Note: the PDK is modified. The flow below ran on ASAP7 with modified .lib files, in which the cells' delays, pin capacitances and power were randomly rescaled. The results are therefore not those of the original ASAP7. The other PDK files (.lef, .gds, wire RC) are unchanged.

## src/rtl/sm_proto_driver_pkg.sv

```systemverilog
// Shared definitions for the handshake initiator: FSM state encoding,
// responder drive vectors, expected responder output codes and small helpers.
package sm_proto_driver_pkg;

    typedef enum logic [3:0] {
        ST_IDLE,
        ST_GO_S1,
        ST_WAIT_S1,
        ST_GO_S2,
        ST_WAIT_S2,
        ST_GO_ID,
        ST_WAIT_ID,
        ST_DONE,
        ST_FAIL,
        ST_REC_KICK,
        ST_REC_WAIT,
        ST_HUNG
    } state_t;

    // Drive vectors on {i1,i2}
    localparam logic [1:0] HOLD_IDLE = 2'b00;
    localparam logic [1:0] PULSE_S1  = 2'b11;
    localparam logic [1:0] PULSE_S2  = 2'b11;
    localparam logic [1:0] HOLD_S1   = 2'b10;
    localparam logic [1:0] HOLD_S2   = 2'b01;
    localparam logic [1:0] PULSE_ID  = 2'b10;
    localparam logic [1:0] REC_PULSE = 2'b01;

    // Expected responder codes on {o1,o2,err}
    localparam logic [2:0] EXP_S1  = 3'b100;
    localparam logic [2:0] EXP_S2  = 3'b010;
    localparam logic [2:0] EXP_ID  = 3'b000;
    localparam logic [2:0] EXP_ERR = 3'b111;

    // Cycles at the start of REC_WAIT whose registered observation still
    // reflects the responder before the recovery kick took effect.
    localparam int unsigned REC_SETTLE = 2;

    function automatic logic [1:0] drive_for(input state_t s);
        case (s)
            ST_GO_S1:    return PULSE_S1;
            ST_WAIT_S1:  return HOLD_S1;
            ST_GO_S2:    return PULSE_S2;
            ST_WAIT_S2:  return HOLD_S2;
            ST_GO_ID:    return PULSE_ID;
            ST_REC_KICK: return REC_PULSE;
            default:     return HOLD_IDLE;
        endcase
    endfunction

    function automatic logic is_wait(input state_t s);
        return (s == ST_WAIT_S1) || (s == ST_WAIT_S2) ||
               (s == ST_WAIT_ID) || (s == ST_REC_WAIT);
    endfunction

endpackage

```

## src/rtl/sm_proto_driver_if.sv

```systemverilog
// Bundles the control-sequencer handshake and the responder bus of the
// initiator.
//   master : the initiator (drives i1/i2 and status, reads start and o1/o2/err)
//   slave  : the surrounding sequencer/responder side
interface sm_proto_driver_if #(
    parameter int unsigned RW = 2
);
    logic          start;
    logic          ready;
    logic          busy;
    logic          done;
    logic          fail;
    logic          hung;
    logic [RW-1:0] retries;
    logic          i1;
    logic          i2;
    logic          o1;
    logic          o2;
    logic          err;

    modport master (
        input  start, o1, o2, err,
        output i1, i2, ready, busy, done, fail, hung, retries
    );

    modport slave (
        output start, o1, o2, err,
        input  i1, i2, ready, busy, done, fail, hung, retries
    );
endinterface

```

## src/rtl/sm_proto_driver_timer.sv

```systemverilog
// Wait-state timeout counter. Counts enabled cycles from zero after a clear
// and saturates at LIMIT, where expired is raised.
//   clk     : clock, rising edge
//   nrst    : synchronous active-low reset
//   clr     : force count to zero
//   en      : count this cycle
//   count   : current count
//   expired : count == LIMIT
module sm_proto_driver_timer #(
    parameter int unsigned W     = 5,
    parameter int unsigned LIMIT = 15
) (
    input  logic         clk,
    input  logic         nrst,
    input  logic         clr,
    input  logic         en,
    output logic [W-1:0] count,
    output logic         expired
);
    assign expired = (count == W'(LIMIT));

    always_ff @(posedge clk) begin
        if (!nrst) begin
            count <= '0;
        end else if (clr) begin
            count <= '0;
        end else if (en && !expired) begin
            count <= count + W'(1);
        end
    end
endmodule

```

## src/rtl/sm_proto_driver.sv

```systemverilog
// Initiator for the IDLE/S1/S2/ERROR i1/i2 handshake responder. On start it
// walks the responder IDLE->S1->S2->IDLE, checking each state from the
// registered responder outputs; on err or timeout it issues a recovery kick
// and retries up to RETRY_MAX times.
//   clk  : clock, rising edge
//   nrst : synchronous active-low reset
//   bus  : master side: start in; o1/o2/err in; i1/i2 out (registered);
//          ready, busy, done (pulse), fail (pulse), hung (sticky), retries out
module sm_proto_driver
    import sm_proto_driver_pkg::*;
#(
    parameter int unsigned TIMEOUT   = 16,
    parameter int unsigned TO_W      = 5,
    parameter int unsigned RETRY_MAX = 2,
    parameter int unsigned RW        = 2
) (
    input  logic               clk,
    input  logic               nrst,
    sm_proto_driver_if.master  bus
);
    state_t          state;
    state_t          state_nx;
    logic [2:0]      obs_q;
    logic [1:0]      drv_q;
    logic [RW-1:0]   retries_q;
    logic [RW-1:0]   retries_nx;
    logic [TO_W-1:0] tmr_cnt;
    logic            tmr_exp;
    logic            obs_err;

    // Timer is held clear outside wait states, so it reads zero on the
    // first cycle of every wait state and reaches TIMEOUT-1 on the last.
    sm_proto_driver_timer #(
        .W     (TO_W),
        .LIMIT (TIMEOUT - 1)
    ) u_timer (
        .clk     (clk),
        .nrst    (nrst),
        .clr     (!is_wait(state)),
        .en      (is_wait(state)),
        .count   (tmr_cnt),
        .expired (tmr_exp)
    );

    assign obs_err = obs_q[0];

    always_ff @(posedge clk) begin
        if (!nrst) begin
            state     <= ST_IDLE;
            obs_q     <= '0;
            drv_q     <= HOLD_IDLE;
            retries_q <= '0;
        end else begin
            state     <= state_nx;
            obs_q     <= {bus.o1, bus.o2, bus.err};
            // Drive is registered from the next state so it lines up with
            // the state register instead of lagging it by a cycle.
            drv_q     <= drive_for(state_nx);
            retries_q <= retries_nx;
        end
    end

    always_comb begin
        state_nx   = state;
        retries_nx = retries_q;
        case (state)
            ST_IDLE: begin
                if (bus.start) begin
                    state_nx   = ST_GO_S1;
                    retries_nx = '0;
                end
            end
            ST_GO_S1: state_nx = ST_WAIT_S1;
            ST_WAIT_S1: begin
                if (obs_err) state_nx = ST_REC_KICK;
                else if (obs_q == EXP_S1) state_nx = ST_GO_S2;
                else if (tmr_exp) state_nx = ST_REC_KICK;
            end
            ST_GO_S2: state_nx = ST_WAIT_S2;
            ST_WAIT_S2: begin
                if (obs_err) state_nx = ST_REC_KICK;
                else if (obs_q == EXP_S2) state_nx = ST_GO_ID;
                else if (tmr_exp) state_nx = ST_REC_KICK;
            end
            ST_GO_ID: state_nx = ST_WAIT_ID;
            ST_WAIT_ID: begin
                if (obs_err) state_nx = ST_REC_KICK;
                else if (obs_q == EXP_ID) state_nx = ST_DONE;
                else if (tmr_exp) state_nx = ST_REC_KICK;
            end
            ST_DONE:     state_nx = ST_IDLE;
            ST_FAIL:     state_nx = ST_IDLE;
            ST_REC_KICK: state_nx = ST_REC_WAIT;
            ST_REC_WAIT: begin
                if (tmr_cnt >= TO_W'(REC_SETTLE) && obs_q == EXP_ID) begin
                    if (retries_q < RW'(RETRY_MAX)) begin
                        state_nx   = ST_GO_S1;
                        retries_nx = retries_q + RW'(1);
                    end else begin
                        state_nx = ST_FAIL;
                    end
                end else if (tmr_exp) begin
                    state_nx = ST_HUNG;
                end
            end
            ST_HUNG: state_nx = ST_HUNG;
            default: state_nx = ST_IDLE;
        endcase
    end

    assign bus.i1      = drv_q[1];
    assign bus.i2      = drv_q[0];
    assign bus.ready   = (state == ST_IDLE);
    assign bus.busy    = (state != ST_IDLE) && (state != ST_HUNG);
    assign bus.done    = (state == ST_DONE);
    assign bus.fail    = (state == ST_FAIL);
    assign bus.hung    = (state == ST_HUNG);
    assign bus.retries = retries_q;
endmodule

```

## src/flat_wrapper.sv

```systemverilog
// flat-port wrapper written by rule: the top's interface ports become plain ports
module sm_proto_driver_flat import sm_proto_driver_pkg::*;
#(
    parameter int unsigned TIMEOUT   = 16,
    parameter int unsigned TO_W      = 5,
    parameter int unsigned RETRY_MAX = 2,
    parameter int unsigned RW        = 2
)
  (clk, nrst, bus_start, bus_o1, bus_o2, bus_err, bus_i1, bus_i2, bus_ready, bus_busy, bus_done, bus_fail, bus_hung, bus_retries);
  sm_proto_driver_if #(.RW(RW)) bus_i ();
  input  logic clk;
  input  logic nrst;
  input wire logic [$bits(bus_i.start)-1:0] bus_start;
  input wire logic [$bits(bus_i.o1)-1:0] bus_o1;
  input wire logic [$bits(bus_i.o2)-1:0] bus_o2;
  input wire logic [$bits(bus_i.err)-1:0] bus_err;
  output wire logic [$bits(bus_i.i1)-1:0] bus_i1;
  output wire logic [$bits(bus_i.i2)-1:0] bus_i2;
  output wire logic [$bits(bus_i.ready)-1:0] bus_ready;
  output wire logic [$bits(bus_i.busy)-1:0] bus_busy;
  output wire logic [$bits(bus_i.done)-1:0] bus_done;
  output wire logic [$bits(bus_i.fail)-1:0] bus_fail;
  output wire logic [$bits(bus_i.hung)-1:0] bus_hung;
  output wire logic [$bits(bus_i.retries)-1:0] bus_retries;
  assign bus_i.start = bus_start;
  assign bus_i.o1 = bus_o1;
  assign bus_i.o2 = bus_o2;
  assign bus_i.err = bus_err;
  assign bus_i1 = bus_i.i1;
  assign bus_i2 = bus_i.i2;
  assign bus_ready = bus_i.ready;
  assign bus_busy = bus_i.busy;
  assign bus_done = bus_i.done;
  assign bus_fail = bus_i.fail;
  assign bus_hung = bus_i.hung;
  assign bus_retries = bus_i.retries;
  sm_proto_driver #(.TIMEOUT(TIMEOUT), .TO_W(TO_W), .RETRY_MAX(RETRY_MAX), .RW(RW)) u_core (.clk(clk), .nrst(nrst), .bus(bus_i));
endmodule
```

## config.mk

```make
export PLATFORM = asap7
export DESIGN_NAME = sm_proto_driver_flat
export DESIGN_NICKNAME = d
export VERILOG_FILES = /design/src/rtl/sm_proto_driver_pkg.sv /design/src/rtl/sm_proto_driver_if.sv /design/src/rtl/sm_proto_driver_timer.sv /design/src/rtl/sm_proto_driver.sv /design/src/flat_wrapper.sv
export SDC_FILE = /design/constraint.sdc
export NUM_CORES = 1
export LEC_CHECK = 0
export BUFFER_PORTS_ARGS = -buffer_cell BUFx2_ASAP7_75t_R
export CAP_MARGIN = 10
export CORE_MARGIN = 1
export CORE_UTILIZATION = 50
export CORNER = WC
export DETAILED_ROUTE_END_ITERATION = 6
export PLACE_DENSITY_LB_ADDON = 0.15
export RECOVER_POWER = 50
export SETUP_SLACK_MARGIN = 20.0
export SLEW_MARGIN = 20
export SYNTH_ARGS = -nofsm -noshare
export SYNTH_HDL_FRONTEND = slang
export SYNTH_SLANG_ARGS = --single-unit
export WC_NLDM_LIB_FILES = /design/modified/asap7sc7p5t_AO_RVT_SS_nldm_211120.lib /design/modified/asap7sc7p5t_INVBUF_RVT_SS_nldm_220122.lib /design/modified/asap7sc7p5t_OA_RVT_SS_nldm_211120.lib /design/modified/asap7sc7p5t_SIMPLE_RVT_SS_nldm_211120.lib /design/modified/asap7sc7p5t_SEQ_RVT_SS_nldm_220123.lib
```

## constraint.sdc

```tcl
# times in ps, capacitances in fF
create_clock -name clk -period 1845 [get_ports clk]
set_input_delay 184.5 -clock clk [delete_from_list [all_inputs] [get_ports clk]]
set_output_delay 184.5 -clock clk [all_outputs]
set_load 0.5 [all_outputs]
```

## asap7_excerpts/config.mk

```make
# Excerpt of asap7/config.mk
# A value set with ?= is a default, which the design's own settings replace.
export DONT_USE_CELLS          = *x1p*_ASAP7* *xp*_ASAP7*
export DONT_USE_CELLS          += SDF* ICG*
export IO_PLACER_H             ?= M4
export IO_PLACER_V             ?= M5
export MIN_ROUTING_LAYER       ?= M2
export MIN_CLK_ROUTING_LAYER   ?= M4
export MAX_ROUTING_LAYER       ?= M7
```

## asap7_excerpts/tech.lef

```lef
# Excerpt of asap7/lef/asap7_tech_1x_201209.lef
LAYER M1
  TYPE ROUTING ;
  DIRECTION VERTICAL ;
  PITCH 0.036 ;
  WIDTH 0.018 ;
END M1
LAYER M2
  TYPE ROUTING ;
  DIRECTION HORIZONTAL ;
  WIDTH 0.018 ;
  PITCH 0.045 0.036 ;
END M2
LAYER M3
  TYPE ROUTING ;
  DIRECTION VERTICAL ;
  PITCH 0.036 ;
  WIDTH 0.018 ;
END M3
LAYER M4
  TYPE ROUTING ;
  DIRECTION HORIZONTAL ;
  PITCH 0.048 ;
  WIDTH 0.024 ;
END M4
LAYER M5
  TYPE ROUTING ;
  DIRECTION VERTICAL ;
  PITCH 0.048 ;
  WIDTH 0.024 ;
END M5
LAYER M6
  TYPE ROUTING ;
  DIRECTION HORIZONTAL ;
  PITCH 0.064 ;
  WIDTH 0.032 ;
END M6
LAYER M7
  TYPE ROUTING ;
  DIRECTION VERTICAL ;
  PITCH 0.064 ;
  WIDTH 0.032 ;
  TYPE ROUTING ;
  DIRECTION VERTICAL ;
END M7
# Excerpt of asap7/lef/asap7sc7p5t_28_R_1x_220121a.lef
SITE asap7sc7p5t
  CLASS CORE ;
  SIZE 0.054 BY 0.270 ;
END asap7sc7p5t
```

## asap7_excerpts/setRC.tcl

```tcl
# Excerpt of asap7/setRC.tcl
# kohm/um and fF/um, for estimates until the routed wires are extracted.
set_layer_rc -layer M2 -resistance 4.62311E-02 -capacitance 1.84542E-01
set_layer_rc -layer M3 -resistance 3.63251E-02 -capacitance 1.53955E-01
set_layer_rc -layer M4 -resistance 2.03083E-02 -capacitance 1.89434E-01
set_layer_rc -layer M5 -resistance 1.93005E-02 -capacitance 1.71593E-01
set_layer_rc -layer M6 -resistance 1.18619E-02 -capacitance 1.76146E-01
set_layer_rc -layer M7 -resistance 1.25311E-02 -capacitance 1.47030E-01
set_wire_rc -signal -resistance 3.23151E-02 -capacitance 1.73323E-01
set_wire_rc -clock -resistance 5.13971E-02 -capacitance 1.44549E-01
```

## asap7_excerpts/modified/cells.lib

```liberty
/* modified .lib (not the original values) */
/* Excerpt of the modified library that the flow read. It holds, for a selection of cell families,
   the type with the most instances after synthesis of the first run. It also covers part of the
   worst setup path after layout of the first run. Some of that path's arcs have their delay table,
   with only the index points near the path's slews and loads. Of an arc's conditions, only those
   that set its delay on the path are kept. Further tables are examples, with their first few index
   points only. All files have the units and conditions of the first. Everything else is left out.
   */
/* /design/modified/asap7sc7p5t_AO_RVT_SS_nldm_211120.lib (modified) */
library (asap7sc7p5t_AO_RVT_SS_nldm_211120) {
  delay_model : table_lookup;
  capacitive_load_unit (1,ff);
  leakage_power_unit : "1pW";
  time_unit : "1ps";
  voltage_unit : "1V";
  nom_voltage : 0.63;
  lu_table_template (delay_template_7x7_x1) {
    variable_1 : input_net_transition;
    variable_2 : total_output_net_capacitance;
  }
  power_lut_template (power_template_7x7_x1) {
    variable_1 : input_transition_time;
    variable_2 : total_output_net_capacitance;
  }
  cell (AO21x1_ASAP7_75t_R) {
    area : 0.08748;
    leakage_power () {
      value : 1021.16;
    }
    pin (Y) {
      direction : output;
      function : "(A1 * A2) + (B)";
      max_capacitance : 46.08;
      internal_power () {
        related_pin : "B";
        when : "(!A1 * !A2)";
        rise_power (power_template_7x7_x1) {
          index_1 ("5, 10, 20");
          index_2 ("0.72, 1.44");
          values ( \
            "0.104035, 0.107448", \
            "0.101021, 0.104566", \
            "0.0954807, 0.0986172" \
          );
        }
      }
    }
    pin (A1) {
      direction : input;
      capacitance : 0.473346;
    }
    pin (A2) {
      direction : input;
      capacitance : 0.485992;
    }
    pin (B) {
      direction : input;
      capacitance : 0.48681;
    }
  }
  cell (AOI22x1_ASAP7_75t_R) {
    area : 0.1458;
    pin (Y) {
      direction : output;
      function : "(!A1 * !B1) + (!A1 * !B2) + (!A2 * !B1) + (!A2 * !B2)";
      max_capacitance : 46.08;
      timing () {
        related_pin : "A2";
        timing_sense : negative_unate;
        timing_type : combinational;
        when : "(A1 * !B1 * B2)";
        cell_rise (delay_template_7x7_x1) {
          index_1 ("10, 20, 40");
          index_2 ("0.72, 1.44, 2.88, 5.76");
          values ( \
            "19.4339, 24.5521, 34.6142, 54.1801", \
            "22.5123, 27.6632, 37.6424, 57.402", \
            "28.3939, 34.2214, 44.3521, 64.2132" \
          );
        }
      }
    }
    pin (A1) {
      direction : input;
      capacitance : 0.908644;
    }
    pin (A2) {
      direction : input;
      capacitance : 1.03232;
    }
    pin (B1) {
      direction : input;
      capacitance : 0.829038;
    }
    pin (B2) {
      direction : input;
      capacitance : 0.955282;
    }
  }
}
/* /design/modified/asap7sc7p5t_INVBUF_RVT_SS_nldm_220122.lib (modified) */
library (asap7sc7p5t_INVBUF_RVT_SS_nldm_211120) {
  lu_table_template (delay_template_7x7_x1) {
    variable_1 : input_net_transition;
    variable_2 : total_output_net_capacitance;
  }
  cell (BUFx2_ASAP7_75t_R) {
    area : 0.0729;
    leakage_power () {
      value : 1112.68;
    }
    pin (Y) {
      direction : output;
      function : "A";
      max_capacitance : 92.16;
      timing () {
        related_pin : "A";
        timing_sense : positive_unate;
        timing_type : combinational;
        cell_rise (delay_template_7x7_x1) {
          index_1 ("5, 10");
          index_2 ("1.44, 2.88, 5.76");
          values ( \
            "32.9496, 40.1015, 53.1433", \
            "35.5107, 42.6946, 55.6022" \
          );
        }
      }
    }
    pin (A) {
      direction : input;
      capacitance : 0.359615;
    }
  }
  cell (INVx1_ASAP7_75t_R) {
    area : 0.04374;
    leakage_power () {
      value : 579.87;
    }
    pin (Y) {
      direction : output;
      function : "!A";
      max_capacitance : 46.08;
      timing () {
        related_pin : "A";
        timing_sense : negative_unate;
        timing_type : combinational;
        cell_fall (delay_template_7x7_x1) {
          index_1 ("160, 320");
          index_2 ("1.44, 2.88, 5.76");
          values ( \
            "85.9848, 117.781, 165.958", \
            "116.62, 161.295, 228.597" \
          );
        }
      }
    }
    pin (A) {
      direction : input;
      capacitance : 0.405136;
    }
  }
}
/* /design/modified/asap7sc7p5t_OA_RVT_SS_nldm_211120.lib (modified) */
library (asap7sc7p5t_OA_RVT_SS_nldm_211120) {
  lu_table_template (delay_template_7x7_x1) {
    variable_1 : input_net_transition;
    variable_2 : total_output_net_capacitance;
  }
  cell (OA21x2_ASAP7_75t_R) {
    area : 0.10206;
    leakage_power () {
      value : 1123.06;
    }
    pin (Y) {
      direction : output;
      function : "(A1 * B) + (A2 * B)";
      max_capacitance : 92.16;
    }
    pin (A1) {
      direction : input;
      capacitance : 0.518135;
    }
    pin (A2) {
      direction : input;
      capacitance : 0.548353;
    }
    pin (B) {
      direction : input;
      capacitance : 0.536924;
    }
  }
  cell (OA221x2_ASAP7_75t_R) {
    area : 0.23328;
    pin (Y) {
      direction : output;
      function : "(A1 * B1 * C) + (A1 * B2 * C) + (A2 * B1 * C) + (A2 * B2 * C)";
      max_capacitance : 92.16;
      timing () {
        related_pin : "B1";
        timing_sense : positive_unate;
        timing_type : combinational;
        when : "(A1 * !A2 * !B2 * C)";
        cell_fall (delay_template_7x7_x1) {
          index_1 ("40, 80, 160");
          index_2 ("1.44, 2.88, 5.76");
          values ( \
            "61.6741, 68.3366, 78.9014", \
            "72.1846, 78.8723, 89.5315", \
            "88.2724, 95.4703, 106.709" \
          );
        }
      }
    }
    pin (A1) {
      direction : input;
      capacitance : 0.81143;
    }
    pin (A2) {
      direction : input;
      capacitance : 0.871325;
    }
    pin (B1) {
      direction : input;
      capacitance : 0.792941;
    }
    pin (B2) {
      direction : input;
      capacitance : 0.855632;
    }
    pin (C) {
      direction : input;
      capacitance : 0.847766;
    }
  }
}
/* /design/modified/asap7sc7p5t_SIMPLE_RVT_SS_nldm_211120.lib (modified) */
library (asap7sc7p5t_SIMPLE_RVT_SS_nldm_211120) {
  lu_table_template (delay_template_7x7_x1) {
    variable_1 : input_net_transition;
    variable_2 : total_output_net_capacitance;
  }
  power_lut_template (power_template_7x7_x1) {
    variable_1 : input_transition_time;
    variable_2 : total_output_net_capacitance;
  }
  cell (AND2x2_ASAP7_75t_R) {
    area : 0.08748;
    leakage_power () {
      value : 1422.83;
    }
    pin (Y) {
      direction : output;
      function : "(A * B)";
      max_capacitance : 92.16;
      internal_power () {
        related_pin : "B";
        rise_power (power_template_7x7_x1) {
          index_1 ("5, 10, 20");
          index_2 ("1.44, 2.88");
          values ( \
            "0.17356, 0.181122", \
            "0.171437, 0.178499", \
            "0.166999, 0.173539" \
          );
        }
      }
    }
    pin (A) {
      direction : input;
      capacitance : 0.393796;
    }
    pin (B) {
      direction : input;
      capacitance : 0.431541;
    }
  }
  cell (AND3x1_ASAP7_75t_R) {
    area : 0.08748;
    pin (Y) {
      direction : output;
      function : "(A * B * C)";
      max_capacitance : 46.08;
      timing () {
        related_pin : "C";
        timing_sense : positive_unate;
        timing_type : combinational;
        cell_rise (delay_template_7x7_x1) {
          index_1 ("20, 40, 80");
          index_2 ("0.72, 1.44");
          values ( \
            "38.5822, 44.6284", \
            "42.4708, 48.5405", \
            "48.7614, 55.0012" \
          );
        }
      }
    }
    pin (A) {
      direction : input;
      capacitance : 0.482828;
    }
    pin (B) {
      direction : input;
      capacitance : 0.449797;
    }
    pin (C) {
      direction : input;
      capacitance : 0.449102;
    }
  }
  cell (NAND2x1_ASAP7_75t_R) {
    area : 0.08748;
    leakage_power () {
      value : 407.96;
    }
    pin (Y) {
      direction : output;
      function : "(!A) + (!B)";
      max_capacitance : 46.08;
      timing () {
        related_pin : "A";
        timing_sense : negative_unate;
        timing_type : combinational;
        cell_rise (delay_template_7x7_x1) {
          index_1 ("5, 10");
          index_2 ("0.72, 1.44, 2.88");
          values ( \
            "18.8702, 24.8537, 36.5686", \
            "20.943, 26.9779, 38.7414" \
          );
        }
      }
    }
    pin (A) {
      direction : input;
      capacitance : 0.767666;
    }
    pin (B) {
      direction : input;
      capacitance : 0.767289;
    }
  }
  cell (NOR2x1_ASAP7_75t_R) {
    area : 0.08748;
    leakage_power () {
      value : 838.569;
    }
    pin (Y) {
      direction : output;
      function : "(!A * !B)";
      max_capacitance : 46.08;
      timing () {
        related_pin : "A";
        timing_sense : negative_unate;
        timing_type : combinational;
        cell_rise (delay_template_7x7_x1) {
          index_1 ("5, 10");
          index_2 ("0.72, 1.44, 2.88");
          values ( \
            "18.2676, 24.3592, 36.4095", \
            "20.4056, 26.5424, 38.6422" \
          );
        }
      }
    }
    pin (A) {
      direction : input;
      capacitance : 0.639339;
    }
    pin (B) {
      direction : input;
      capacitance : 0.649845;
    }
  }
  cell (OR3x1_ASAP7_75t_R) {
    area : 0.08748;
    leakage_power () {
      value : 805.166;
    }
    pin (Y) {
      direction : output;
      function : "(A) + (B) + (C)";
      max_capacitance : 46.08;
    }
    pin (A) {
      direction : input;
      capacitance : 0.52172;
    }
    pin (B) {
      direction : input;
      capacitance : 0.485358;
    }
    pin (C) {
      direction : input;
      capacitance : 0.485853;
    }
  }
  cell (OR4x1_ASAP7_75t_R) {
    area : 0.10206;
    pin (Y) {
      direction : output;
      function : "(A) + (B) + (C) + (D)";
      max_capacitance : 46.08;
      timing () {
        related_pin : "A";
        timing_sense : positive_unate;
        timing_type : combinational;
        cell_fall (delay_template_7x7_x1) {
          index_1 ("80, 160, 320");
          index_2 ("2.88, 5.76");
          values ( \
            "150.286, 180.296", \
            "176.377, 207.425", \
            "215.328, 247.224" \
          );
        }
      }
    }
    pin (A) {
      direction : input;
      capacitance : 0.526289;
    }
    pin (B) {
      direction : input;
      capacitance : 0.484386;
    }
    pin (C) {
      direction : input;
      capacitance : 0.48056;
    }
    pin (D) {
      direction : input;
      capacitance : 0.498699;
    }
  }
  cell (XOR2x2_ASAP7_75t_R) {
    area : 0.16038;
    leakage_power () {
      value : 1612.85;
    }
    pin (Y) {
      direction : output;
      function : "(A * !B) + (!A * B)";
      max_capacitance : 92.16;
      timing () {
        related_pin : "A";
        timing_sense : positive_unate;
        timing_type : combinational;
        when : "!B";
        cell_rise (delay_template_7x7_x1) {
          index_1 ("5, 10");
          index_2 ("1.44, 2.88");
          values ( \
            "41.1437, 48.7484", \
            "42.9579, 50.5464" \
          );
        }
      }
    }
    pin (A) {
      direction : input;
      capacitance : 0.550716;
    }
    pin (B) {
      direction : input;
      capacitance : 0.585751;
    }
  }
}
/* /design/modified/asap7sc7p5t_SEQ_RVT_SS_nldm_220123.lib (modified) */
library (asap7sc7p5t_SEQ_RVT_SS_nldm_220123) {
  lu_table_template (delay_template_7x7) {
    variable_1 : input_net_transition;
    variable_2 : total_output_net_capacitance;
  }
  power_lut_template (passive_power_template_7x1) {
    variable_1 : input_transition_time;
  }
  cell (DFFHQNx1_ASAP7_75t_R) {
    area : 0.2916;
    leakage_power () {
      value : 1322.26;
    }
    pin (QN) {
      direction : output;
      function : "IQN";
      max_capacitance : 46.08;
      timing () {
        related_pin : "CLK";
        timing_sense : non_unate;
        timing_type : rising_edge;
        cell_rise (delay_template_7x7) {
          index_1 ("40, 80, 160");
          index_2 ("5.76, 11.52");
          values ( \
            "208.139, 272.738", \
            "225.76, 290.343", \
            "250.767, 315.372" \
          );
        }
      }
    }
    pin (CLK) {
      direction : input;
      capacitance : 0.321579;
      internal_power () {
        when : "(!D * !QN)";
        fall_power (passive_power_template_7x1) {
          index_1 ("5, 10");
          values ( \
            "0.442276, 0.440215" \
          );
        }
      }
    }
    pin (D) {
      direction : input;
      capacitance : 0.377803;
    }
    ff (IQN,IQNN) {
      clocked_on : "CLK";
      next_state : "!D";
    }
  }
}
```

The following results are with the modified .lib, not the original.
---- After elaboration in Yosys (flattened, before gate mapping) ----
Cells that the tools add are included.
Widths: inputs -> output; s select.
operators by class
  $add $sub $neg .......................... 2
  eq/ne operators ......................... 24
  order comparisons ....................... 2
  mux-type cells .......................... 17
  reduce and logical (&&, ||, !) cells .... 16
operators with widths
  cell                 number
  $mux 4               11
  $pmux 4 s10          1
  $eq 4x3->1 const B   6
  $eq 4x4->1 const B   5
  $eq 4x2->1 const B   4
  $eq 4x1->1 const B   2
  $mux 2               3
  $ne 2x2->1 const B   3
  $pmux 2 s3           1
  $reduce_or 2->1      3
  $add 5x1->5 const B  1
  $eq 5x4->1 const B   1
  $ge 5x2->1 const B   1
  $logic_not 4->1      1
  $ne 4x4->1 const B   1
  $pmux 2 s2           1
  $reduce_and 4->1     1
  $reduce_bool 4->1    1
  $eq 3x2->1 const B   1
  $eq 3x3->1 const B   1
  $logic_and 1x1->1    3
  $logic_not 3->1      1
  $logic_or 1x1->1     3
  $add 2x1->2 const B  1
  other kinds (4)      4
word-level totals
  register bits ........................... 16
  output and inout port bits .............. 9
  input bits .............................. 6
  logic and storage cells ................. 66

---- Longest topological paths before layout ----
Gate-level depths: netlist of the first run.
  depth after elaboration ................. 8
  gate-level depth with buffers ........... 8
  depth with buffers taken out ............ 7

---- By module ----
Synthesis of the first run repeated with hierarchy kept, for this count alone.
unflattened totals
  cell total of the unflattened synthesis .. 141
  area, all modules ....................... 16.213 sq um
by module, submodules not included
  module                 cells an instance  times used  sequential area each (sq um)  area an instance (sq um)
  sm_proto_driver        104                1           3.208                         12.101
  sm_proto_driver_timer  37                 1           1.458                         4.112

---- Least setup slack after synthesis of the first run ----
OpenSTA, ideal clock, no wires.
  path kind ............................... register to register
  from .................................... register u_core.u_timer.count[0]
  to ...................................... register u_core.retries_q[1], in the netlist u_core.bus.retries[1]
  library setup time ...................... 18.5 ps
  arrival ................................. 655.9 ps
  cell stages (with the launch flop) ...... 8
  clock period less this slack ............ 674.4 ps
  setup slack ............................. 1170.6 ps
  data required time ...................... 1826.5 ps
  buffers on the path ..................... 0
  path through ............................ DFFHQNx1 -> OR4x1 -> OR2x2 -> AO21x1 -> AO31x2 -> OR3x1 -> AND3x1 -> OR3x1
between the ends
  word-level cells in the longest chain between the ends .. 4
RTL lines
  item                               line                         text
  from (decl)                        sm_proto_driver_timer.sv:17  output logic [W-1:0] count,
  from (signal assigned)             sm_proto_driver_timer.sv:28  count <= count + W'(1);
  $ge 5x2->1                         sm_proto_driver.sv:95        if (tmr_cnt >= TO_W'(REC_SETTLE) && obs_q == EXP_ID) begin
  $logic_and 1x1->1                  sm_proto_driver.sv:95
  $ne 2x2->1 (no source line)        -
  $reduce_and 4->1 (no source line)  -
  to (signal assigned)               sm_proto_driver.sv:59        retries_q <= retries_nx;
  to (decl)                          sm_proto_driver.sv:25        logic [RW-1:0] retries_q;
No other way between the ends.
A chain may end at the register's enable or synchronous reset.

---- Worst setup path in the final report of the first run ----
  from .................................... register u_core.state[0]
  to ...................................... register u_core.retries_q[1], in the netlist u_core.bus.retries[1]
between the ends
  word-level cells in the longest chain between the ends .. 3
  elaborated cells between the ends (all ways) .. 8
  those cells by class .................... eq/ne (4); mux (1); reduce/logical (3)
RTL lines
  item                                                                     line                   text
  from (decl)                                                              sm_proto_driver.sv:21  state_t state;
  from (signal assigned)                                                   sm_proto_driver.sv:54  state <= state_nx;
  $eq 4x4->1 / $logic_not 4->1 (equally long branches)                     sm_proto_driver.sv:66  case (state)
  $ne 2x2->1 (no source line) / $reduce_bool 2->1 (equally long branches)  -
  $reduce_and 4->1 (no source line)                                        -
Several ways; a longest one is shown, not always the timed one.

---- Use of the excerpt's cells after synthesis of the first run ----
cells by type
  library cell                   number  total area (sq um)
  DFFHQNx1                       16      4.666
  AND2x2                         14      1.225
  AND3x1                         13      1.137
  INVx1                          13      0.569
  BUFx2                          9       0.656
  AO21x1                         8       0.700
  NOR2x1                         6       0.525
  OR3x1                          6       0.525
  OA21x2                         5       0.510
  NAND2x1                        5       0.437
  OR4x1                          3       0.306
  XOR2x2                         2       0.321
  OA221x2                        1       0.233
  AOI22x1                        1       0.146
  types not in the excerpt (15)  28      3.368
  total                          130     15.324

---- Slew, load and delay along the final worst setup path of the first run ----
Extracted parasitics: loads include the wires, and delays are computed at the effective capacitance, not at the whole load.
launch
  path kind ............................... register to register
  clock arrival at the launching flip-flop .. 80.9 ps
arcs
  library cell  timing arc  edge in and out  input wire delay (ps)  input slew (ps)  load capacitance (fF)  cell delay (ps)  arrival at the output (ps)
  DFFHQNx1      CLK -> QN   rise -> rise     0.0                    47.8             7.89                   235.2            316.0
  INVx1         A -> Y      rise -> fall     0.4                    221.4            3.55                   147.3            463.7
  OR4x1         A -> Y      fall -> fall     0.1                    171.5            3.23                   182.8            646.7
  OA221x2       B1 -> Y     fall -> fall     0.3                    92.6             1.13                   73.2             720.2
  AOI22x1       A2 -> Y     fall -> rise     0.1                    21.8             2.48                   35.4             755.7
  OR3x1         A -> Y      rise -> rise     0.1                    63.5             1.84                   74.6             830.4
  AND3x1        C -> Y      rise -> rise     0.1                    57.9             0.57                   44.0             874.5
  OR3x1         C -> Y      rise -> rise     0.0                    20.6             0.44                   43.1             917.7
end of the path
  arrival ................................. 917.7 ps
  data required time ...................... 1894.2 ps
  setup slack ............................. 976.5 ps

The following results are with the modified .lib, not the original.
==> results by group, run 1 <==
Drt
  • Antenna viol nets, final: 0
  • Vias: 1161
  • M4 Wirelength: between 20 and 30 µm
  • Wire length on M2: approximately 100 µm
  • Drt drc: 0
  • DR pass1 iterations: 2
  • Initial DRC Count: between 60 and 70
  • Wire length per cell: 1.55 µm
  • Via density: about 6.5
  • Drt total wl: 277 µm
  • DR WL M3: ~140 µm

Yosys
  • Most area-hungry cell type in the Yosys netlist: DFFHQNx1
  • Synth top area share: 30.4%
  • Syn Area/Cell: around 0.12 µm²
  • Area contributors post-synth: DFFHQNx1 30%, AND2x2 8.0%, AND3x1 7.4%, AO21x1 4.6%, BUFx2 4.3%
  • Distinct cells, synth: 29
  • Synthesized flop and latch total: 16
  • Synth warn: 1
  • Sequential area share after synthesis: just over 30%
  • Mapped Area: around 15 µm²
  • Synthesized net count: between 100 and 150
  • Cells after synthesis: 130

Floorplanning
  • CORE AREA: 29.7 µm²
  • Die height: 7.54 µm
  • Chip width: between 7 and 8 µm
  • Initial Util: about 50%
  • FP Rows: 20
  • Ports: 15
  • DIE AREA: roughly 57 µm²

Critical path
  • WP data arrival: ~920 ps
  • R2r setup slk: 976 ps
  • Delay-heaviest family, CP: simple AND/OR/NAND/NOR gates
  • Crit-path max FO: 13
  • RR Endpoint: u_core.bus.retries[1]
  • Cell chain of the critical path: INVx1 -> OR4x1 -> OA221x2 -> AOI22x1 -> OR3x1 -> AND3x1 -> OR3x1
  • Crit-path slowest cell: DFFHQNx1
  • CP Data Required Time: 1894 ps
  • Setup CP Type: register to register
  • Crit end category: register
  • Worst setup path end: u_core.bus.retries[1]
  • CP Launch Type: register
  • Buf+Inv Stages, Crit Path: 1
  • Critical path depth in cells: 7
  • Most common cell on crit path: OR3x1
  • Worst Reg-to-Reg Cells: 7
  • Critical path's largest stage delay: 235 ps
  • CP Launch Point: u_core.state[0]
  • Reg-to-reg critical path startpoint: u_core.state[0]

Cells and area
  • Fin util: 57.9%
  • Non-Filler Instances: approximately 180
  • Synth-to-Final Area Change: 12.4%
  • Commonest non-fill, non-tap cell in the layout: BUFx2
  • ANT cells: 0
  • # nets final: 147
  • Share of cells above drive strength 1: 36.0%
  • Layout fillers: 176
  • Commonest non-fill, non-tap cells in the layout: 17 x BUFx2, 16 x DFFHQNx1, 14 x AND2x2

Power
  • Pwr dens: between 900 and 1000 nW/µm²
  • Final Power: approximately 16 µW
  • Peak supply drop: about 0.43 mV
  • Pleak: about 0.13 µW

Clock network
  • Hold-fix buffers, CTS: 0
  • H-Tree Depth: 1
  • Clock transition at path regs: approximately 48 ps
  • CTS tree: built
  • Clock Root Buffer: BUFx2
  • Resize count post-CTS: 0
  • Post-CTS Setup Inserts: 0
  • Later-pin clock latency in the skew report: 81 ps
  • Clock Path Buffers: 2
  • Total CTS buffers: 3
  • Sink Count: 16

Placed design
  • Inst Count DP: about 180
  • Gpl congestion: between 0.5 and 0.6
  • Port Buffer Count: 14
  • DP HPWL: 214 µm

Timing
  • Final hold slack: approximately 110 ps
  • Final Hold Violating Endpoints: 0
  • Worst slew pin tran: about 220 ps
  • Clock skew: 6.05 ps
  • Max Clock Freq: 1150 MHz
  • Rel. slew slack: a little under a third
  • Endpoints failing setup: 0
  • Max Slew Vio Count: 0
  • Final Cycle Share: a little under half
  • Final TNS setup: 0 ps
  • Final period demand of the worst path: about 870 ps
  • RSZ-0062 raised after global routing: no

Run
  • MaxCap Viol Count: 0

GRT
  • GR Overflow Total: 0
  • Maximum number of pins on one net before global-route repair: 16
  • Vias in the first global route: 1107
  • Tot GR Track Use: under 10%
  • First-pass GRT wire length: 454 µm

Worst hold path
  • Worst Hold Class: primary input to register
  • WHS Path Cells: 2

Status
  • Status: finished clean
[worst min-delay path by stage]
stage / start / end
after CTS: bus_o1 / u_core.obs_q[2]
after global routing: bus_err / u_core.obs_q[0]
final: bus_o1 / u_core.obs_q[2]
after global placement: u_core.bus.retries[0] / u_core.bus.retries[0]
after floorplan: u_core.bus.retries[0] / u_core.bus.retries[0]
after detailed placement: u_core.bus.retries[0] / u_core.bus.retries[0]
[cell type report]
class | instances | area, µm² | share of cell area [%]
clock buffer | 3 | 0.219 | 1.27
sequential | 16 | 4.67 | 27.1
inverter | 14 | 0.627 | 3.64
timing repair buffer | 15 | 1.17 | 6.77
tap | 40 | 1.17 | 6.77
multi-input combinational | 91 | 9.37 | 54.4
[Yosys cell counts, drive strengths merged]
cell type / count
DFFHQN: 16
AND2: 14
INV: 14
AND3: 13
BUF: 9
AO21: 8
AND4: 6
NOR2: 6
OR3: 6
NAND2: 5
OA21: 5
OR2: 4
AND5: 3
OR4: 3
AO32: 2
OA211: 2
OAI21: 2
XOR2: 2
AO221: 1
AO22: 1
AO31: 1
AOI211: 1
AOI22: 1
NAND3: 1
OA221: 1
OA222: 1
OR5: 1
XNOR2: 1
[state kept, by name, indices dropped and copies added, names as in the netlist]
register,count
u_core.obs_q,3
u_core.drv_q,2
u_core.state,4
u_core.u_timer.count,5
u_core.bus.retries,2
[kinds of logic (layout without fill, tap and decap cells)]
family / Yosys count / after routing / synth area share (%)
buffers and inverters: 23 / 32 / 8.37
XOR/XNOR: 3 / 3 / 3.14
AND/OR/NAND/NOR: 62 / 62 / 37.5
flip-flops: 16 / 16 / 30.4
AO/OA/AOI/OAI: 26 / 26 / 20.6
[metrics by stage]
step	area, µm²	setup slack, ps
after CTS	17.2	991
after detailed placement	17.0	1001
final	17.2	976
after global routing	17.2	951
after global placement	17.0	1015
after floorplan	15.3	1171
[layer usage]
layer / part of all wire, % / global-route usage, %
M6: 0 / 0
M7: 0 / 0
M5: 2.5 / 1.76
M2: 36 / 12.3
M3: 52 / 13.4
M4: 9.0 / 1.87
[worst register-to-register path: cells and delay by family (launching register included)]
family | cells | stage delay (ps)
flops | 1 | 235
buf+inv | 1 | 148
simple gates | 4 | 345
compound gates | 2 | 109
[power breakdown]
part	switching (µW)	internal, µW
Clock	1.87	1.90
Combinational	1.17	2.16
Sequential	0.377	8.17
Total	3.42	12.2
Power figures use the tool's default switching activity.
==> run 2: changes to the inputs <==
==> constraint.sdc (replaced) <==
# times in ps, capacitances in fF
create_clock -name clk -period 730 [get_ports clk]
set_input_delay 73 -clock clk [delete_from_list [all_inputs] [get_ports clk]]
set_output_delay 73 -clock clk [all_outputs]
set_load 0.5 [all_outputs]
The following results are with the modified .lib, not the original.
==> results by group, run 2 (synthesized netlist as in run 1, its figures left out) <==
Status
  • Status: finished clean (unchanged)

Cells and area
  • Max FFs per register: 5 (unchanged)
  • # nets final: 156 (was 147)
  • Share of cells above drive strength 1: 40.5% (was 36.0%)
  • Synth-to-Final Area Change: 20.5% (was 12.4%)
  • Largest Register: u_core.u_timer.count (unchanged)
  • Layout fillers: 168 (was 176)
  • Fin util: 62.1% (was 57.9%)
  • Commonest non-fill, non-tap cells in the layout: 18 x BUFx2, 16 x DFFHQNx1, 14 x AND2x2 (was 17 x BUFx2, 16 x DFFHQNx1, 14 x AND2x2)
  • Commonest non-fill, non-tap cell in the layout: BUFx2 (unchanged)
  • ANT cells: 0 (unchanged)
  • Top Registers: u_core.u_timer.count: 5 flops, u_core.state: 4 flops, u_core.obs_q: 3 flops (unchanged)

Critical path
  • WP data arrival: 782 ps (was 918 ps)
  • Reg-to-reg critical path startpoint: u_core.u_timer.count[0] (was u_core.state[0])
  • Cell chain of the critical path: OR4x1 -> OR2x2 -> AO21x1 -> AO31x2 -> OR3x1 -> AND3x1 -> OR3x1 (was INVx1 -> OR4x1 -> OA221x2 -> AOI22x1 -> OR3x1 -> AND3x1 -> OR3x1)
  • CP Data Required Time: 809 ps (was 1894 ps)
  • Critical path's largest stage delay: 172 ps (was 235 ps)
  • CP Launch Type: register (unchanged)
  • Crit-path slowest cell: DFFHQNx1 (unchanged)
  • Setup CP Type: register to register (unchanged)
  • RR Endpoint: u_core.bus.retries[1] (unchanged)
  • Crit-path max FO: 5 (was 13)
  • R2r setup slk: 27 ps (was 976 ps)
  • Most common cell on crit path: OR3x1 (unchanged)
  • Worst Reg-to-Reg Cells: 7 (unchanged)
  • Crit end category: register (unchanged)

Worst hold path
  • WHS Path Cells: 2 (unchanged)
  • Hold_sp: bus_o1 (unchanged)
  • Hold path endpoint: u_core.obs_q[2] (unchanged)
  • Worst Hold Class: primary input to register (unchanged)

GRT
  • Maximum number of pins on one net before global-route repair: 16 (unchanged)
  • First-pass GRT wire length: 482 µm (was 454 µm)
  • Tot GR Track Use: 6.34% (was 6.09%)
  • Vias in the first global route: 1175 (was 1107)
  • GR Overflow Total: 0 (unchanged)

Drt
  • DR WL M3: 149 µm (was 144 µm)
  • Via density: 6.35 (was 6.49)
  • Antenna viol nets, final: 0 (unchanged)
  • DR pass1 iterations: 2 (unchanged)
  • Drt total wl: 283 µm (was 277 µm)
  • Drt drc: 0 (unchanged)
  • Wire length on M2: 101 µm (was 100 µm)
  • Initial DRC Count: 24 (was 67)
  • Wire length per cell: 1.51 µm (was 1.55 µm)
  • M4 Wirelength: 28 µm (was 25 µm)
  • Vias: 1193 (was 1161)

Timing
  • Final period demand of the worst path: 703 ps (was 869 ps)
  • RSZ-0062 raised after global routing: yes (was no)
  • Rel. slew slack: 62.6% (was 30.8%)
  • Max Clock Freq: 1420 MHz (was 1150 MHz)
  • Max Slew Vio Count: 0 (unchanged)
  • Endpoints failing setup: 0 (unchanged)
  • Final TNS setup: 0 ps (unchanged)
  • Final Hold Violating Endpoints: 0 (unchanged)
  • Worst slew pin tran: 120 ps (was 221 ps)
  • Clock skew: 5.55 ps (was 6.05 ps)
  • Final Cycle Share: 96.4% (was 47.1%)
  • Setup ws final: 26.6 ps (was 976 ps)

Clock network
  • Hold-fix buffers, CTS: 0 (unchanged)
  • Clock Path Buffers: 2 (unchanged)
  • Clock Root Buffer: BUFx2 (unchanged)
  • Total CTS buffers: 3 (unchanged)
  • H-Tree Depth: 1 (unchanged)
  • Clock transition at path regs: 41 ps (was 48 ps)
  • CTS tree: built (unchanged)
  • Sink Count: 16 (unchanged)
  • Later-pin clock latency in the skew report: 79 ps (was 81 ps)

Floorplanning
  • DIE AREA: 56.8 µm² (unchanged)
  • Chip width: 7.54 µm (unchanged)
  • FP Rows: 20 (unchanged)
  • Initial Util: 51.5% (unchanged)
  • Die height: 7.54 µm (unchanged)
  • CORE AREA: 29.7 µm² (unchanged)
  • Ports: 15 (unchanged)

Placed design
  • Pre-CTS WS: 27.2 ps (was 1001 ps)
  • DP HPWL: 230 µm (was 214 µm)
  • Port Buffer Count: 14 (unchanged)
  • Gpl congestion: 0.497 (was 0.529)

Power
  • Peak supply drop: 1.69 mV (was 0.425 mV)
  • Pwr dens: 2210 nW/µm² (was 916 nW/µm²)
  • Pleak: 0.148 µW (was 0.125 µW)

Run
  • MaxCap Viol Count: 0 (unchanged)
## run 2: layer usage
| metal | global-route usage [%] | share of wire (%) |
|---|---|---|
| M2 | 13.2 | 36 |
| M4 | 2.59 | 9.9 |
| M6 | 0 | 0 |
| M5 | 0.808 | 1.4 |
| M7 | 0 | 0 |
| M3 | 14.0 | 53 |
## run 2: worst max-delay path by stage
stage / to / slack, ps / from / cells past startpoint
floorplan: u_core.bus.retries[1] / 56 / u_core.u_timer.count[0] / 7
global placement: u_core.bus.retries[1] / 37 / u_core.obs_q[0] / 7
detailed placement: u_core.bus.retries[1] / 27 / u_core.obs_q[0] / 7
CTS: u_core.bus.retries[1] / 22 / u_core.obs_q[0] / 7
global route: u_core.bus.retries[1] / 9 / u_core.state[2] / 7
finish: u_core.bus.retries[1] / 27 / u_core.u_timer.count[0] / 7
## run 2: report_power, final
group | switching [µW] | internal [µW] | total, µW
logic | 3.70 | 6.78 | 10.6
clock network | 4.36 | 4.78 | 9.14
registers | 0.387 | 20.7 | 21.1
total | 8.45 | 32.2 | 40.8
## run 2: cell type report
class | count | area (µm²) | share of cell area (%)
clock buffer | 3 | 0.219 | 1.18
sequential | 16 | 4.67 | 25.3
tap | 40 | 1.17 | 6.31
multi-input combinational | 91 | 9.37 | 50.7
inverter | 14 | 0.642 | 3.47
timing repair buffer | 24 | 2.41 | 13.0
## run 2: repair_timing
action,in CTS,in global routing
resized for setup,0,1
hold endpoints to repair,0,0
setup buffers,0,1
endpoints found under the setup margin,0,3
## run 2: worst max-delay path, delay by kind of cell, from the launching register on
kind               cells  cell delay, ps
AOI/OAI and AO/OA      2              83
DFF                    1             172
and+or+nand+nor        5             448
## run 2: metrics by stage
| stage | instance area [µm²] | hold slack [ps] | cells | total power [µW] |
|---|---|---|---|---|
| 2_1_floorplan | 15.3 | 73.1 | 130 | 29.6 |
| 3_3_place_gp | 18.2 | 108 | 184 | 32.2 |
| 3_5_place_dp | 18.2 | 108 | 184 | 32.3 |
| 4_1_cts | 18.4 | 7.65 | 187 | 40.8 |
| 5_1_grt | 18.5 | 3.68 | 188 | 42.1 |
| 6_report | 18.5 | 9.68 | 188 | 40.8 |
==> run 3: changes to the inputs <==
--- a/config.mk
+++ b/config.mk
@@ -13,6 +13,7 @@
 export DETAILED_ROUTE_END_ITERATION = 6
 export PLACE_DENSITY_LB_ADDON = 0.15
 export RECOVER_POWER = 50
+export REMOVE_ABC_BUFFERS = 1
 export SETUP_SLACK_MARGIN = 20.0
 export SLEW_MARGIN = 20
 export SYNTH_ARGS = -nofsm -noshare
The following results are with the modified .lib, not the original.
==> results by group, run 3 (synthesized netlist as in run 1, its figures left out) <==
Status
  • Status: finished clean (unchanged)

Cells and area
  • Largest Register: u_core.u_timer.count (unchanged)
  • Synth-to-Final Area Change: 19.0% (was 20.5%)
  • Non-Filler Instances: 188 (unchanged)
  • Commonest non-fill, non-tap cell in the layout: BUFx2 (unchanged)
  • Commonest non-fill, non-tap cells in the layout: 21 x BUFx2, 16 x DFFHQNx1, 14 x AND2x2 (was 18 x BUFx2, 16 x DFFHQNx1, 14 x AND2x2)
  • Top Registers: u_core.u_timer.count: 5 flops, u_core.state: 4 flops, u_core.obs_q: 3 flops (unchanged)
  • # nets final: 155 (was 156)
  • ANT cells: 0 (unchanged)
  • Max FFs per register: 5 (unchanged)
  • Fin util: 61.3% (was 62.1%)
  • Share of cells above drive strength 1: 41.2% (was 40.5%)

Power
  • Pleak: 0.141 µW (was 0.148 µW)
  • Pwr dens: 2400 nW/µm² (was 2210 nW/µm²)
  • Peak supply drop: 1.34 mV (was 1.69 mV)

Worst hold path
  • Hold_sp: nrst (was bus_o1)
  • WHS Path Cells: 2 (unchanged)
  • Worst Hold Class: primary input to register (unchanged)
  • Hold path endpoint: u_core.drv_q[1] (was u_core.obs_q[2])

Critical path
  • Crit end category: register (unchanged)
  • R2r setup slk: 22 ps (was 27 ps)
  • Buf+Inv Stages, Crit Path: 0 (unchanged)
  • Delay-heaviest family, CP: simple AND/OR/NAND/NOR gates (unchanged)
  • CP Data Required Time: 815 ps (was 809 ps)
  • CP Launch Type: register (unchanged)
  • Setup CP Type: register to register (unchanged)
  • RR Endpoint: u_core.bus.retries[1] (unchanged)
  • Crit-path slowest cell: DFFHQNx1 (unchanged)
  • Crit-path max FO: 5 (unchanged)
  • Reg-to-reg critical path startpoint: u_core.u_timer.count[2] (was u_core.u_timer.count[0])
  • Cell chain of the critical path: OR4x1 -> OR2x2 -> AO21x1 -> AO31x2 -> OR3x1 -> AND3x1 -> OR3x1 (unchanged)
  • Worst Reg-to-Reg Cells: 7 (unchanged)
  • Critical path's largest stage delay: 173 ps (was 172 ps)
  • WP data arrival: 793 ps (was 782 ps)
  • Most common cell on crit path: OR3x1 (unchanged)

Timing
  • Max Slew Vio Count: 0 (unchanged)
  • Endpoints failing setup: 0 (unchanged)
  • Rel. slew slack: 56.4% (was 62.6%)
  • Max Clock Freq: 1410 MHz (was 1420 MHz)
  • Worst slew pin tran: 140 ps (was 120 ps)
  • Final period demand of the worst path: 708 ps (was 703 ps)
  • Setup ws final: 22.0 ps (was 26.6 ps)
  • RSZ-0062 raised after global routing: yes (unchanged)
  • Clock skew: 7.86 ps (was 5.55 ps)
  • Final Hold Violating Endpoints: 0 (unchanged)
  • Final hold slack: 29.2 ps (was 9.68 ps)
  • Final Cycle Share: 97.0% (was 96.4%)

Clock network
  • Clock transition at path regs: 51 ps (was 41 ps)
  • Post-CTS Setup Inserts: 0 (unchanged)
  • CTS tree: built (unchanged)
  • Sink Count: 16 (unchanged)
  • Later-pin clock latency in the skew report: 83 ps (was 79 ps)
  • Total CTS buffers: 3 (unchanged)
  • H-Tree Depth: 1 (unchanged)
  • Clock Path Buffers: 2 (unchanged)
  • Clock Root Buffer: BUFx2 (unchanged)

Placed design
  • Inst Count DP: 181 (was 184)
  • Gpl congestion: 0.505 (was 0.497)
  • Port Buffer Count: 14 (unchanged)
  • Pre-CTS WS: 30.2 ps (was 27.2 ps)
  • DP HPWL: 220 µm (was 230 µm)

Drt
  • Wire length per cell: 1.47 µm (was 1.51 µm)
  • Drt total wl: 277 µm (was 283 µm)
  • Vias: 1152 (was 1193)
  • Antenna viol nets, final: 0 (unchanged)
  • Via density: 6.13 (was 6.35)
  • DR pass1 iterations: 3 (was 2)
  • Initial DRC Count: 29 (was 24)
  • Drt drc: 0 (unchanged)

Floorplanning
  • CORE AREA: 29.7 µm² (unchanged)
  • Ports: 15 (unchanged)
  • FP Rows: 20 (unchanged)
  • Chip width: 7.54 µm (unchanged)
  • Die height: 7.54 µm (unchanged)
  • Initial Util: 51.5% (unchanged)
  • DIE AREA: 56.8 µm² (unchanged)

Run
  • MaxCap Viol Count: 0 (unchanged)

GRT
  • GR Overflow Total: 0 (unchanged)
  • First-pass GRT wire length: 467 µm (was 482 µm)
  • Tot GR Track Use: 6.24% (was 6.34%)
  • Maximum number of pins on one net before global-route repair: 16 (unchanged)
  • Vias in the first global route: 1120 (was 1175)
## run 3: worst max-delay path by stage
stage	from	cells after the start	slack [ps]	to
after floorplan	u_core.state[0]	7	-62	u_core.bus.retries[1]
after global placement	u_core.state[0]	7	33	u_core.bus.retries[1]
after detailed placement	u_core.u_timer.count[2]	7	30	u_core.bus.retries[1]
after CTS	u_core.u_timer.count[2]	7	23	u_core.bus.retries[1]
after global routing	u_core.u_timer.count[2]	7	8	u_core.bus.retries[1]
final	u_core.u_timer.count[2]	7	22	u_core.bus.retries[1]
## run 3: per-layer routing
layer  routed length [µm]  vias up  global-route usage [%]
M7                      0        -                       0
M6                      0        0                       0
M5                      7        0                    2.13
M4                     28        9                    2.23
M3                    131       63                    11.5
M2                    109      585                    14.8
M1                      -      495                       -
## run 3: area by class of cell
class,instances,area [µm²]
timing repair buffer,23,2.04
multi-input combinational,91,9.37
sequential,16,4.67
clock buffer,4,0.335
tap,40,1.17
inverter,14,0.656
fill,174,11.5
## run 3: metrics by stage
step / setup TNS [ps] / cell area, µm² / power [µW]
after global placement: 0 / 17.7 / 31.8
after floorplan: -156 / 14.7 / 28.8
after detailed placement: 0 / 17.7 / 31.8
after CTS: 0 / 18.1 / 43.8
after global routing: 0 / 18.2 / 45.2
final: 0 / 18.2 / 43.8
## run 3: where the power goes
part,switching [µW],leakage [µW],internal (µW)
combinational,3.57,0.121,6.46
clock,4.93,0.00278,7.58
sequential,0.499,0.0178,20.6
total,8.99,0.141,34.7
## run 3: what timing repair did
| item | 4_1_cts | 5_1_grt |
|---|---|---|
| endpoints found under the setup margin | 0 | 3 |
| hold buffers | 1 | 2 |
| hold endpoints to repair | 1 | 2 |
| gates resized for setup | 0 | 2 |
